==> src/rtl/permute_controller.sv <==
// Sequencing FSM for the permute datapath: drives the file-reader load, line/cell counters and writer enable,
// with start/busy/done handshake, writer back-pressure, user abort and a stall watchdog.
module permute_controller #(
    parameter int unsigned STALL_MAX = 1024,
    parameter int unsigned STALL_W   = 11
) (
    input  logic clk,
    input  logic rst,
    input  logic start,
    input  logic abort,
    input  logic fw_ready,
    input  logic co_c64,
    input  logic co_c25,
    output logic ld_fr,
    output logic en_fw,
    output logic init0_c64,
    output logic init0_c25,
    output logic en_c64,
    output logic en_c25,
    output logic busy,
    output logic done,
    output logic aborted,
    output logic stall_err
);

    typedef enum logic [2:0] {
        S_IDLE,
        S_INIT,
        S_LOAD,
        S_PERM,
        S_NEXT,
        S_DONE,
        S_ABORT
    } state_t;

    state_t               state_q, state_d;
    logic [STALL_W-1:0]   stall_q, stall_d;
    logic [STALL_W-1:0]   stall_inc;
    logic                 stall_trip;
    logic                 stall_err_q, stall_err_d;

    always_ff @(posedge clk or posedge rst) begin
        if (rst) begin
            state_q     <= S_IDLE;
            stall_q     <= '0;
            stall_err_q <= 1'b0;
        end else begin
            state_q     <= state_d;
            stall_q     <= stall_d;
            stall_err_q <= stall_err_d;
        end
    end

    assign stall_inc  = stall_q + STALL_W'(1);
    assign stall_trip = (stall_inc >= STALL_W'(STALL_MAX));

    // Next-state and strobe decode; abort suppresses every datapath strobe in its cycle.
    always_comb begin
        state_d     = state_q;
        stall_d     = '0;
        stall_err_d = stall_err_q;
        ld_fr       = 1'b0;
        en_fw       = 1'b0;
        init0_c64   = 1'b0;
        init0_c25   = 1'b0;
        en_c64      = 1'b0;
        en_c25      = 1'b0;
        done        = 1'b0;
        aborted     = 1'b0;

        case (state_q)
            S_IDLE: begin
                if (start) begin
                    state_d     = S_INIT;
                    stall_err_d = 1'b0;
                end
            end
            S_INIT: begin
                init0_c64 = 1'b1;
                init0_c25 = 1'b1;
                state_d   = abort ? S_ABORT : S_LOAD;
            end
            S_LOAD: begin
                if (abort) begin
                    state_d = S_ABORT;
                end else begin
                    ld_fr   = 1'b1;
                    state_d = S_PERM;
                end
            end
            S_PERM: begin
                if (fw_ready) begin
                    if (abort) begin
                        state_d = S_ABORT;
                    end else begin
                        en_fw  = 1'b1;
                        en_c25 = 1'b1;
                        if (co_c25) begin
                            state_d = S_NEXT;
                        end
                    end
                end else begin
                    stall_d = stall_trip ? STALL_W'(STALL_MAX) : stall_inc;
                    if (stall_trip) begin
                        stall_err_d = 1'b1;
                        state_d     = S_ABORT;
                    end
                    if (abort) begin
                        state_d = S_ABORT;
                    end
                end
            end
            S_NEXT: begin
                init0_c25 = 1'b1;
                if (abort) begin
                    state_d = S_ABORT;
                end else if (co_c64) begin
                    state_d = S_DONE;
                end else begin
                    en_c64  = 1'b1;
                    state_d = S_LOAD;
                end
            end
            S_DONE: begin
                done    = 1'b1;
                state_d = S_IDLE;
            end
            S_ABORT: begin
                init0_c64 = 1'b1;
                init0_c25 = 1'b1;
                aborted   = 1'b1;
                state_d   = S_IDLE;
            end
            default: begin
                state_d = S_IDLE;
            end
        endcase
    end

    assign busy      = (state_q != S_IDLE);
    assign stall_err = stall_err_q;

endmodule

==> config.mk <==
export PLATFORM = asap7
export DESIGN_NAME = permute_controller
export DESIGN_NICKNAME = d
export VERILOG_FILES = /design/src/rtl/permute_controller.sv
export SDC_FILE = /design/constraint.sdc
export NUM_CORES = 1
export LEC_CHECK = 0
export ABC_CLOCK_PERIOD_IN_PS = 425
export BUFFER_PORTS_ARGS = -buffer_cell BUFx2_ASAP7_75t_R
export CAP_MARGIN = 25
export CORE_MARGIN = 2.5
export CORE_UTILIZATION = 50
export CORNER = WC
export CTS_CLUSTER_SIZE = 12
export DETAILED_ROUTE_END_ITERATION = 16
export GPL_TIMING_DRIVEN = 0
export HOLD_SLACK_MARGIN = 8.0
export PLACE_DENSITY = 0.76
export RECOVER_POWER = 50
export SLEW_MARGIN = 25
export SYNTH_ARGS = -nofsm -noshare
export SYNTH_HDL_FRONTEND = slang
export SYNTH_SLANG_ARGS = --single-unit
==> constraint.sdc <==
# times in ps, capacitances in fF
create_clock -name clk -period 425 [get_ports clk]
set_clock_uncertainty 10 [all_clocks]
set_input_delay 63.75 -clock clk [delete_from_list [all_inputs] [get_ports clk]]
set_output_delay 63.75 -clock clk [all_outputs]
set_load 5 [all_outputs]
Yosys cells after proc, flatten, opt, wreduce, memory -nomap -nowiden
Index checks and enable logic that the tools add are counted.
{ "op_classes": {"n_addsub": 1, "magnitude_cmp": 1, "reduce_logical": 7, "muxes": 29, "eq_ne": 11} }
{ "op_table": {"columns": ["cell", "n"], "rows": [
  ["two-way mux 11 bit", 3],
  ["two-way mux 3 bit", 10],
  ["one-hot mux 3 bit (5 select lines)", 1],
  ["two-way mux 1 bit", 14],
  ["adder 11 x 1 -> 11 bit (second input constant)", 1],
  [">= comparator 11 bit (second input constant)", 1],
  ["== test 3 bit (second input constant)", 3],
  ["inequality test 4 bit (second input constant)", 2],
  ["== test 3 x 2 -> 1 bit (second input constant)", 2],
  ["inequality test 2 bit (second input constant)", 3],
  ["AND reduction 4 bit", 1],
  ["== test 3 x 1 -> 1 bit (second input constant)", 1],
  ["logical NOT 3 bit", 1],
  ["AND reduction 3 bit", 1],
  ["nonzero test 3 bit", 1],
  ["OR reduction 3 bit", 1],
  ["one-hot mux 1 bit (2 select lines)", 1],
  ["nonzero test 2 bit", 1],
  ["OR reduction 2 bit", 1]
]} }
{ "word_totals": {"ff_bits": 15, "input_bits": 7, "wordCells": 52, "out_inout_bits": 10} }

Longest topological paths before layout
Gate-level depths: netlist of the first run.
{ "logic_depth": {"word_depth": 6, "depth_mapped": 6, "depth_no_buf": 5} }

Worst setup path after synthesis of the first run
Ideal clock, no wire load.
{ "synth_path": {"kind": "reg-to-reg", "from": "reg stall_q[0]", "to": "reg state_q[1]", "arrival_ps": 401.2, "path_stages_with_launch": 7, "n_path_buf": 1, "synth_period_minus_slack_ps": 445.4, "setup_slack_ps": -20.4, "setup_time_ps": 34.2, "required_ps": 380.8, "cell_sequence": "DFFASRHQNx1 > OR4x1 > BUFx6f > OR2x2 > OR5x1 > NAND3x1 > OA22x2"} }
{ "synth_between": {"elab_chain_cells": 4} }
{ "synth_lines": {"columns": ["item", "line_no", "text"], "rows": [
  ["start, declared", "37", "logic [STALL_W-1:0] stall_q, stall_d;"],
  ["start signal, assigned", "49", "stall_q <= stall_d;"],
  ["adder 11 x 1 -> 11 bit", "54", "assign stall_inc = stall_q + STALL_W'(1);"],
  [">= comparator 11 bit", "55", "assign stall_trip = (stall_inc >= STALL_W'(STALL_MAX));"],
  ["inequality test 4 bit (no source line)", null, null],
  ["AND reduction 3 bit (no source line)", null, null],
  ["end signal, assigned", "48", "state_q <= state_d;"],
  ["end, declared", "36", "state_t state_q, state_d;"]
]} }
No other way between the ends.
A chain may end at the register's enable or synchronous reset.

Worst setup path after layout of the first run
{ "layout_path": {"from": "reg state_q[0]", "to": "reg state_q[1]"} }
{ "layout_between": {"elab_chain_cells": 3, "word_cells_on_any_way": 10, "classes_between": "eq/ne (7); mux (1); reduce/logical (2)"} }
{ "layout_lines": {"columns": ["item", "line_no", "text"], "rows": [
  ["== test 3 x 2 -> 1 bit or logical NOT 3 bit (tied branches)", "71", "case (state_q)"],
  ["inequality test 4 bit (no source line) or inequality test 2 bit (tied branches)", null, null],
  ["AND reduction 3 bit (no source line)", null, null]
]} }
Parallel ways exist; a longest one is shown, timed or not.

==> impl_results.rst, run 1 <==
.. list-table::
   :header-rows: 1

   * - Metric
     - Value
   * - Pre-CTS WS
     - -38.1 ps
   * - Internal Dissipation
     - 82.3 µW
   * - Clock Power Share
     - 17.0%
   * - Largest net degree at the start of global routing
     - 16
   * - Net switching power figure
     - 58.7 µW
   * - Number of antenna-violating nets in the routed design
     - 0
   * - Unrepaired setup endpoints after global routing
     - true
   * - Post-route cell area
     - 17.8 µm²
   * - PnR worst setup slack
     - -15.3 ps
   * - Path class of the lowest-slack min-delay path
     - input port to register
   * - Number of warnings issued by yosys
     - 1
   * - Depth of the most critical reg-to-reg path
     - 5
   * - Detailed-router iteration count before antenna repair
     - 4
   * - Setup-failing EPs final
     - 3
   * - Worst path arrival time
     - 467 ps
   * - Via count normalized by instance count
     - 5.72
   * - Number of buffers added on ports
     - 16
   * - Min cycle time layout
     - about 440 ps
   * - Average wire per cell in the routed design
     - 1.54 µm
   * - Final HPWL from detailed placement
     - 196 µm
   * - Combined global-route utilization of all metal layers
     - ~3.1%
   * - Tightest Pin Transition
     - 197 ps
   * - Number of instances in the synthesized netlist
     - 94
   * - Width of the die
     - 10.1 µm
   * - TritonCTS clock tree
     - built
   * - Register share of total power
     - roughly 22%
   * - Boundary pin count
     - 17
   * - Aggregate negative setup slack
     - -23.9 ps
   * - Adder and majority cell fraction of the synthesized area
     - 0%
   * - Hold Worst Slack
     - 25.4 ps
   * - Most frequent cells in the layout
     - BUFx2_ASAP7_75t_R, DFFASRHQNx1_ASAP7_75t_R, TIEHIx1_ASAP7_75t_R, AND3x1_ASAP7_75t_R, INVx1_ASAP7_75t_R
   * - DR vias
     - 1,036
   * - Count of hold-fix buffers inserted at cts
     - 0
   * - Highest net fanout along the worst path
     - 5
   * - Overall die height
     - 10.1 µm
   * - First-pass GRT wire length
     - approximately 410 µm
   * - CTS Root Buffer Type
     - BUFx2_ASAP7_75t_R
   * - Relative slew slack
     - between 30% and 40%
   * - Synthesized area divided by synthesized cell count
     - 0.140 µm²
   * - Fraction of the mapped netlist area in simple logic gates
     - 31.1%
   * - Cell Area, Synth
     - 13.1 µm²
   * - Peak supply drop
     - approximately 2.6 mV
   * - Power per cell area
     - 7920 nW/µm²
   * - Combinational family with the most area after synthesis
     - simple AND/OR/NAND/NOR gates
   * - Most used routing layer
     - M3
   * - Starting utilization of the core area
     - 53.3%
   * - Comb pwr share
     - 61.1%
   * - Nature of the critical path endpoint
     - register
   * - Fillers
     - roughly 130
   * - Clock latency of the later-clocked register in the worst-skew pair
     - ~64 ps
   * - Standard-cell rows
     - 18
   * - Global routing M4 resource utilization
     - 1.92%
   * - Die Footprint
     - 103 µm²
   * - M3 layer usage reported by global route
     - 6.28%
   * - Area growth from synthesis to layout
     - 35.6%
   * - Number of global-route vias before repair
     - 942
   * - Final Non-Filler Cells
     - between 150 and 200
   * - WP data required
     - 452 ps
   * - Placed cell count
     - 160
   * - Placed cell areas
     - 16.0 µm²
   * - Number of levels the H-tree was split into
     - 1
   * - Worst hold path cell count
     - 2
   * - Hold Fails Final Rpt
     - 0
   * - Sw Ratio
     - just over 40%
   * - Max Clk Rate
     - ~2300 MHz
   * - Standby leakage power
     - slightly below 0.2 µW
   * - GRT Residual Overflow
     - 0
   * - Share of synthesized area occupied by flip-flops and latches
     - between 40% and 50%
   * - Number of max-slew violations in the final report
     - 0
   * - Clock edge transition at the registers on the reported setup and hold paths
     - between 40 and 50 ps
   * - Final Routed Wirelength
     - roughly 280 µm
   * - Most frequent standard cell in the layout excluding fill and tap cells
     - BUFx2_ASAP7_75t_R
   * - Violations in the final reports
     - setup timing
   * - Status
     - finished, violations left
   * - DR iter-0 viols
     - 15
   * - Crit Path Category
     - register to register
   * - Count of unique library cells instantiated by Yosys
     - 27
   * - CTS sink cnt
     - 15
   * - Final period utilization
     - 104%
   * - Xor/xnor cell area share of the yosys netlist
     - 4.88%
   * - Register bit total from synthesis
     - 15
   * - Launching element type of the critical path
     - register
   * - GRT M2 Usage
     - 5.51%
   * - Number of CTS-inserted buffers
     - 3
   * - # Max-Cap Violations
     - 0
   * - Diode insertion count for antenna repair
     - 0
   * - Ratio of cells with drive above 1 in the final layout
     - 46.9%
   * - Final Net Count
     - 153
   * - Number of buffers on the longest clock path
     - 2
   * - Placeable core region
     - 24.7 µm²
   * - Complex-gate fraction of the synthesized area
     - between 10 and 15%
   * - Placer congestion estimate
     - roughly 0.5
   * - Final routed DRC violation total
     - 0
-- state kept, by name, indices dropped and copies added (netlist names) --
name,cells
state_q,3
stall_err,1
stall_q,11
-- cell type report --
type,count,area (µm²),area share [%]
Inverter,11,0.510,2.86
Multi-Input combinational cell,63,6.62,37.2
Tie cell,15,0.656,3.68
Buffer,3,0.233,1.31
Tap cell,36,1.05,5.89
Timing Repair Buffer,34,2.64,14.8
Clock buffer,4,0.423,2.37
Sequential cell,15,5.69,31.9
-- what timing repair did --
item,in CTS,in global routing
endpoints found under the setup margin,19,19
gates resized for setup,3,9
cloned,0,0
pin swaps,7,5
setup buffers,13,5
-- cells in the mapped netlist (all sizes together) --
master	count	area share [%]
OR4	4	3.2
AND3	12	8.0
XNOR2	1	1.2
BUF	4	2.8
AOI211	1	1.3
OAI21	2	1.8
NOR3	1	1.2
NOR2	3	2.0
DFFASRHQN	15	43
AND4	2	1.7
OA211	2	1.8
TIEHI	1	0.33
NAND2	5	3.3
OR3	4	2.7
OR2	3	2.0
XOR2	3	3.7
OR5	2	1.8
AO21	5	3.4
OA21	3	2.3
INV	11	3.7
NAND3	1	1.2
OA22	3	3.3
AND2	6	4.0
-- stage by stage --
stage	utilization [%]	total power [µW]
3_3_place_gp	64.7	103
5_1_grt	72.2	146
2_1_floorplan	-	89.9
3_5_place_dp	64.7	104
6_report	72.2	141
4_1_cts	70.4	134
-- cells by family (layout without fill, tap and decap cells) --
group                     count (synthesis)  in the layout
AOI/OAI and AO/OA                        16             16
other                                     1             15
xor gates and xnor gates                  4              4
DFF                                      15             15
buffers and inverters                    15             52
and+or+nand+nor                          43             43
-- routing by layer --
layer	wire [µm]	share of wire [%]
M5	15	5.4
M6	0	0
M4	25	9.0
M2	92	33
M7	0	0
M3	144	52
-- power by group through the flow --
stage	clock (µW)	sequential [µW]	combinational, µW
2_1_floorplan	0	32.2	57.6
3_3_place_gp	0	33.3	69.9
3_5_place_dp	0	33.5	70.4
4_1_cts	24.3	30.8	79.2
5_1_grt	25.5	31.1	89.8
6_report	24.0	30.9	86.3
-- critical path: stages (launching register included) --
cell	delay, ps
DFFASRHQNx1_ASAP7_75t_R	126
BUFx3_ASAP7_75t_R	46
OR4x1_ASAP7_75t_R	67
OR5x1_ASAP7_75t_R	85
NAND3x1_ASAP7_75t_R	38
OA22x2_ASAP7_75t_R	39
-- final timing paths --
| check | slack, ps | from | endpoint |
|---|---|---|---|
| worst max-delay path | -15 | state_q[0] | state_q[1] |
| worst min-delay path | 25 | start | state_q[1] |
| min in group asynchronous | 30 | rst | stall_q[1] |
| worst max register to register | -15 | state_q[0] | state_q[1] |
| worst min register to register | 93 | stall_q[7] | stall_q[7] |
| max in group asynchronous | 329 | rst | state_q[1] |
Note: power is estimated with default switching activity, not from simulation.
==> run 2: changes to the inputs <==
--- a/config.mk
+++ b/config.mk
@@ -15,7 +15,7 @@
 export DETAILED_ROUTE_END_ITERATION = 16
 export GPL_TIMING_DRIVEN = 0
 export HOLD_SLACK_MARGIN = 8.0
-export PLACE_DENSITY = 0.76
+export PLACE_DENSITY = 0.86
 export RECOVER_POWER = 50
 export SLEW_MARGIN = 25
 export SYNTH_ARGS = -nofsm -noshare
==> constraint.sdc (replaced) <==
# times in ps, capacitances in fF
create_clock -name clk -period 425 [get_ports clk]
set_clock_uncertainty 10 [all_clocks]
set_input_delay 63.75 -clock clk [delete_from_list [all_inputs] [get_ports clk]]
set_output_delay 63.75 -clock clk [all_outputs]
set_load 10 [all_outputs]
==> impl_results.rst, run 2 (same netlist as run 1, synthesis figures left out) <==
.. list-table::
   :header-rows: 1

   * - Metric
     - Value
   * - Status
     - finished, violations left
   * - Fin util
     - 75.7%
   * - Count of hold-fix buffers inserted at cts
     - 0
   * - Launching instance or port of the critical path
     - state_q[0]
   * - Highest net fanout along the worst path
     - 5
   * - Internal Dissipation
     - 85.1 µW
   * - Boundary pin count
     - 17
   * - Final routed DRC violation total
     - 0
   * - Max Clk Rate
     - ~2300 MHz
   * - Clock latency of the later-clocked register in the worst-skew pair
     - 64 ps
   * - Placer congestion estimate
     - 0.500
   * - Path class of the lowest-slack min-delay path
     - input port to register
   * - Die Footprint
     - 103 µm²
   * - Final Non-Filler Cells
     - 187
   * - Ratio of cells with drive above 1 in the final layout
     - 50.3%
   * - TritonCTS clock tree
     - built
   * - Relative slew slack
     - 39.2%
   * - Crit Path Category
     - register to output port
   * - Power per cell area
     - 8620 nW/µm²
   * - Width of the die
     - 10.1 µm
   * - Largest register FFs
     - 11
   * - GRT Residual Overflow
     - 0
   * - Largest net degree at the start of global routing
     - 16
   * - Number of buffers on the longest clock path
     - 2
   * - Nature of the critical path endpoint
     - output port
   * - Area growth from synthesis to layout
     - 42.2%
   * - PnR worst setup slack
     - -9.87 ps
   * - Most used routing layer
     - M3
   * - Via count normalized by instance count
     - 6.11
   * - Source of the worst register-to-register timing path
     - stall_q[6]
   * - Clock edge transition at the registers on the reported setup and hold paths
     - 43 ps
   * - CTS sink cnt
     - 15
   * - Overall die height
     - around 10 µm
   * - Placeable core region
     - 24.7 µm²
   * - Peak supply drop
     - 6.11 mV
   * - # Max-Cap Violations
     - 0
   * - CTS Root Buffer Type
     - BUFx2_ASAP7_75t_R
   * - GRT M2 Usage
     - 6.64%
   * - DR iter-0 viols
     - 47
   * - Clock Power Share
     - between 10% and 20%
   * - Final Net Count
     - 159
   * - Starting utilization of the core area
     - a little over half
   * - Launching element type of the critical path
     - register
   * - Register with the most flip-flops
     - stall_q
   * - Number of CTS-inserted buffers
     - 3
   * - Worst path arrival time
     - 361 ps
   * - Aggregate negative setup slack
     - -9.87 ps
   * - Tightest Pin Transition
     - 195 ps
   * - Number of global-route vias before repair
     - between 900 and 1,000
   * - Diode insertion count for antenna repair
     - 0
   * - Power after layout
     - roughly 160 µW
   * - Most frequent cells in the layout
     - BUFx2_ASAP7_75t_R, DFFASRHQNx1_ASAP7_75t_R, TIEHIx1_ASAP7_75t_R, AND3x1_ASAP7_75t_R, INVx1_ASAP7_75t_R
   * - Min cycle time layout
     - 435 ps
   * - Setup-failing EPs final
     - 1
   * - Detailed-router iteration count before antenna repair
     - 2
   * - DR vias
     - 1,143
   * - Final HPWL from detailed placement
     - around 200 µm
   * - Hold Path Origin
     - start
   * - Placed cell count
     - between 150 and 200
   * - Sw Ratio
     - a little under half
   * - Combined global-route utilization of all metal layers
     - 3.54%
   * - Final Routed Wirelength
     - 320 µm
   * - Standby leakage power
     - 0.224 µW
   * - Net switching power figure
     - around 76 µW
   * - WP data required
     - around 350 ps
   * - Most frequent standard cell in the layout excluding fill and tap cells
     - BUFx2_ASAP7_75t_R
   * - First-pass GRT wire length
     - 469 µm
   * - Unrepaired setup endpoints after global routing
     - true
   * - M3 layer usage reported by global route
     - 7.51%
   * - Pre-CTS WS
     - -37.9 ps
   * - Comb pwr share
     - 69.5%
   * - Hold Fails Final Rpt
     - 0
   * - Average wire per cell in the routed design
     - about 1.7 µm
   * - Register share of total power
     - between 10% and 20%
   * - Number of levels the H-tree was split into
     - 1
   * - Violations in the final reports
     - setup timing
   * - Number of max-slew violations in the final report
     - 0
   * - Standard-cell rows
     - 18
   * - Global routing M4 resource utilization
     - 2.45%
   * - Number of antenna-violating nets in the routed design
     - 0
   * - Number of buffers added on ports
     - 16
   * - Final period utilization
     - 102%
run 2: final timing paths:
| check | endpoint | slack (ps) | depth (start not counted) |
|---|---|---|---|
| max in group asynchronous | stall_q[6] | 330 | 2 |
| min in group asynchronous | stall_err | 31 | 2 |
| worst max register to register | state_q[0] | 0.8 | 5 |
| worst max-delay path | en_fw | -10 | 4 |
| worst min register to register | stall_err | 99 | 2 |
| worst min-delay path | state_q[1] | 23 | 2 |
run 2: layout make-up:
| class | count | area [µm²] |
|---|---|---|
| Clock buffer | 4 | 0.292 |
| Tap cell | 36 | 1.05 |
| Inverter | 11 | 0.525 |
| Timing Repair Buffer | 39 | 3.37 |
| Multi-Input combinational cell | 64 | 6.79 |
| Fill cell | 108 | 5.99 |
| Tie cell | 15 | 0.656 |
| Sequential cell | 15 | 5.69 |
| Buffer | 3 | 0.306 |
run 2: metrics by stage:
| stage | instance area (µm²) | hold WS [ps] |
|---|---|---|
| 2_1_floorplan | 13.8 | 69.4 |
| 3_3_place_gp | 16.0 | 93.9 |
| 3_5_place_dp | 16.0 | 96.2 |
| 4_1_cts | 17.8 | 22.4 |
| 5_1_grt | 18.7 | 19.2 |
| 6_report | 18.7 | 23.2 |
run 2: metal layers:
metal | routed length (µm) | share of wire [%]
M7 | 0 | 0
M6 | 0 | 0
M5 | 7 | 2.2
M4 | 42 | 13
M3 | 171 | 53
M2 | 99 | 31
run 2: power groups by stage:
stage	sequential, µW	combinational [µW]	clock (µW)
finish	31.2	112	17.9
global route	31.3	115	18.9
CTS	30.6	97.3	17.8
detailed placement	33.3	85.0	0
global placement	33.2	84.4	0
floorplan	32.2	72.1	0
run 2: repair_timing:
item,CTS,global route
setup buffers,15,8
gates cloned,0,1
resized for setup,16,11
pin swaps,8,7
endpoints found under the setup margin,21,20
run 2: worst max-delay path: stages (launching register included):
cell	delay (ps)
DFFASRHQNx1_ASAP7_75t_R	127
OR5x1_ASAP7_75t_R	89
INVx2_ASAP7_75t_R	20
BUFx3_ASAP7_75t_R	28
BUFx6f_ASAP7_75t_R	32
==> run 3: changes to the inputs <==
--- a/config.mk
+++ b/config.mk
@@ -5,6 +5,7 @@
 export SDC_FILE = /design/constraint.sdc
 export NUM_CORES = 1
 export LEC_CHECK = 0
+export ABC_AREA = 1
 export ABC_CLOCK_PERIOD_IN_PS = 425
 export BUFFER_PORTS_ARGS = -buffer_cell BUFx2_ASAP7_75t_R
 export CAP_MARGIN = 25
==> impl_results.rst, run 3 <==
.. list-table::
   :header-rows: 1

   * - Metric
     - Value
   * - Standard-cell rows
     - 18
   * - Final routed DRC violation total
     - 0
   * - Detailed-router iteration count before antenna repair
     - 2
   * - Power per cell area
     - 8750 nW/µm²
   * - Standby leakage power
     - around 0.21 µW
   * - Highest net fanout along the worst path
     - 3
   * - Crit Path Category
     - register to output port
   * - Slowest CP cell
     - DFFASRHQNx1_ASAP7_75t_R
   * - DR vias
     - 1,041
   * - Boundary pin count
     - 17
   * - Starting utilization of the core area
     - 55.0%
   * - Combinational family with the most area after synthesis
     - simple AND/OR/NAND/NOR gates
   * - Number of antenna-violating nets in the routed design
     - 0
   * - Worst path arrival time
     - 350 ps
   * - Register share of total power
     - 18.4%
   * - CTS Root Buffer Type
     - BUFx2_ASAP7_75t_R
   * - Cell-by-cell listing of the critical path
     - BUFx3 > OR3x1 > INVx1 > AO21x1 > BUFx6f
   * - Clock Power Share
     - between 10 and 15%
   * - Fraction of the mapped netlist area in simple logic gates
     - between 30% and 40%
   * - Source of the worst register-to-register timing path
     - stall_q[0]
   * - Number of buffers added on ports
     - 16
   * - Relative slew slack
     - 39.7%
   * - Most instantiated flip-flop cell in the synthesis netlist
     - DFFASRHQNx1_ASAP7_75t_R
   * - Adder and majority cell fraction of the synthesized area
     - 0%
   * - Share of synthesized area occupied by flip-flops and latches
     - between 40 and 50%
   * - Area growth from synthesis to layout
     - 34.5%
   * - First-pass GRT wire length
     - approximately 450 µm
   * - Width of the die
     - 10.3 µm
   * - Sw Ratio
     - 47.8%
   * - DR iter-0 viols
     - 13
   * - Count of hold-fix buffers inserted at cts
     - 0
   * - CTS sink cnt
     - 15
   * - Count of unique library cells instantiated by Yosys
     - 24
   * - Launching element type of the critical path
     - register
   * - WP data required
     - 351 ps
   * - Nature of the critical path endpoint
     - output port
   * - Clock latency of the later-clocked register in the worst-skew pair
     - 66 ps
   * - Ratio of cells with drive above 1 in the final layout
     - 37.7%
   * - Path class of the lowest-slack min-delay path
     - input port to asynchronous set/reset pin
   * - Most common cell in the netlist
     - INVx1_ASAP7_75t_R
   * - Power after layout
     - roughly 160 µW
   * - Max Clk Rate
     - 2360 MHz
   * - PnR worst setup slack
     - 1.41 ps
   * - Xor/xnor cell area share of the yosys netlist
     - 2.29%
   * - Setup-failing EPs final
     - 0
   * - Most frequent standard cell in the layout excluding fill and tap cells
     - BUFx2_ASAP7_75t_R
   * - Number of warnings issued by yosys
     - 1
   * - # Max-Cap Violations
     - 0
   * - Cell Area, Synth
     - 14.0 µm²
   * - Hold Fails Final Rpt
     - 0
   * - Placeable core region
     - 25.5 µm²
   * - Diode insertion count for antenna repair
     - 0
   * - Largest register FFs
     - 11
   * - Register bit total from synthesis
     - 15
   * - Number of levels the H-tree was split into
     - 1
   * - Number of CTS-inserted buffers
     - 3
   * - Pre-CTS WS
     - 17.2 ps
   * - Die Footprint
     - 106 µm²
   * - Most area-consuming cells after synthesis
     - DFFASRHQNx1_ASAP7_75t_R, NAND2x1_ASAP7_75t_R, AND3x1_ASAP7_75t_R
   * - Placer congestion estimate
     - 0.495
   * - FF-to-FF End
     - state_q[2]
   * - Leading area contributor after synthesis
     - DFFASRHQNx1_ASAP7_75t_R
   * - Maximum cell stage delay along the critical path
     - 106 ps
   * - Tightest Pin Transition
     - about 190 ps
   * - Comb pwr share
     - 66.8%
   * - Final HPWL from detailed placement
     - roughly 210 µm
   * - Status
     - finished, final reports clean
   * - Via count normalized by instance count
     - about 5.6
   * - Final Routed Wirelength
     - ~290 µm
   * - Internal Dissipation
     - between 80 and 90 µW
   * - TritonCTS clock tree
     - built
   * - Overall die height
     - 10.3 µm
   * - Register with the most flip-flops
     - stall_q
   * - GRT Residual Overflow
     - 0
   * - Unrepaired setup endpoints after global routing
     - true
   * - Largest net degree at the start of global routing
     - 16
   * - Number of instances in the synthesized netlist
     - approximately 110
   * - Min cycle time layout
     - 424 ps
   * - Post-synthesis async set-or-reset flop share
     - 100%
   * - Final period utilization
     - ~100%
   * - Fraction of post-synthesis cell area in the top cell type by area
     - approximately two fifths
   * - Complex-gate fraction of the synthesized area
     - 12.0%
   * - Peak supply drop
     - 4.88 mV
   * - Flop-to-flop setup slack
     - roughly 11 ps
   * - Leading cell types by count after synthesis
     - INVx1_ASAP7_75t_R, DFFASRHQNx1_ASAP7_75t_R, NAND2x1_ASAP7_75t_R
   * - Net switching power figure
     - 78.8 µW
   * - Final Net Count
     - 159
   * - Depth of the most critical reg-to-reg path
     - 7
   * - Average wire per cell in the routed design
     - 1.55 µm
   * - Number of buffers on the longest clock path
     - 2
   * - Number of global-route vias before repair
     - roughly 1,000
   * - Synthesized area divided by synthesized cell count
     - between 0.1 and 0.15 µm²
   * - Combined global-route utilization of all metal layers
     - 3.22%
   * - Clock edge transition at the registers on the reported setup and hold paths
     - 44 ps
   * - Most frequent cells in the layout
     - BUFx2_ASAP7_75t_R, INVx1_ASAP7_75t_R, DFFASRHQNx1_ASAP7_75t_R, TIEHIx1_ASAP7_75t_R, NAND2x1_ASAP7_75t_R
   * - Number of max-slew violations in the final report
     - 0
## run 3: cell types whose count changed after synthesis, sizes merged, moves of 3 or more
cell   delta
BUF       -3
OR3       +3
OR4       -4
AOI21     +6
NAND2     +7
INV      +10
OA22      -3
NOR2      +5
## run 3: repair_timing
action                     4_1_cts  5_1_grt
resized for setup               18        6
pin swaps                        2        1
setup endpoints to repair        9        7
setup buffers                    6        4
## run 3: metal layers
layer / track usage, % / vias to the layer above / wire length [µm]
M6: 0 / 0 / 0
M5: 1.05 / 0 / 7
M1: - / 407 / -
M3: 7.72 / 58 / 171
M4: 1.44 / 17 / 21
M7: 0 / - / 0
M2: 5.21 / 559 / 90
## run 3: critical path, delay by kind of cell (launching register included)
kind,cells,cell delay (ps)
AND/OR/NAND/NOR,1,46
AO/OA/AOI/OAI,1,30
flip-flops,1,106
buffers and inverters,3,98
## run 3: metrics by stage
step | utilization [%] | area (µm²) | setup TNS (ps) | cells | hold slack, ps
finish | 73.9 | 18.8 | 0 | 187 | 27.0
global route | 73.9 | 18.8 | -50.0 | 187 | 26.8
CTS | 72.2 | 18.4 | 0 | 183 | 26.6
detailed placement | 66.2 | 16.8 | 0 | 173 | 79.9
global placement | 66.2 | 16.8 | 0 | 173 | 79.0
floorplan | - | 14.6 | 0 | 121 | 65.8
## run 3: cell type report
class                      instances  area, µm²
inverter                          21       1.01
sequential                        15       5.69
fill                             117       6.63
tap                               36       1.05
timing repair buffer              26       2.45
tie                               15      0.656
multi-input combinational         69       7.46
buffer                             1     0.0875
clock buffer                       4      0.423
## run 3: kinds of logic (layout without fill, tap and decap cells)
kind of cell,count (synthesis),in the layout
AO/OA/AOI/OAI,16,16
XOR/XNOR,2,2
buffers and inverters,22,52
flip-flops,15,15
other,1,15
AND/OR/NAND/NOR,51,51
## run 3: worst max path at each step
stage,from,endpoint,slack (ps),cells after the start
2_1_floorplan,state_q[0],en_fw,19,5
3_3_place_gp,state_q[2],init0_c64,22,5
3_5_place_dp,state_q[2],init0_c64,17,5
4_1_cts,state_q[1],ld_fr,0.1,5
5_1_grt,state_q[0],init0_c64,-11,5
6_report,state_q[0],init0_c64,1,5
## run 3: power groups by stage
stage / combinational, µW / clock, µW / sequential [µW]
floorplan: 70.5 / 0 / 32.5
global placement: 82.4 / 0 / 32.9
detailed placement: 83.7 / 0 / 33.3
CTS: 103 / 24.7 / 30.4
global route: 113 / 25.9 / 30.7
finish: 110 / 24.3 / 30.4
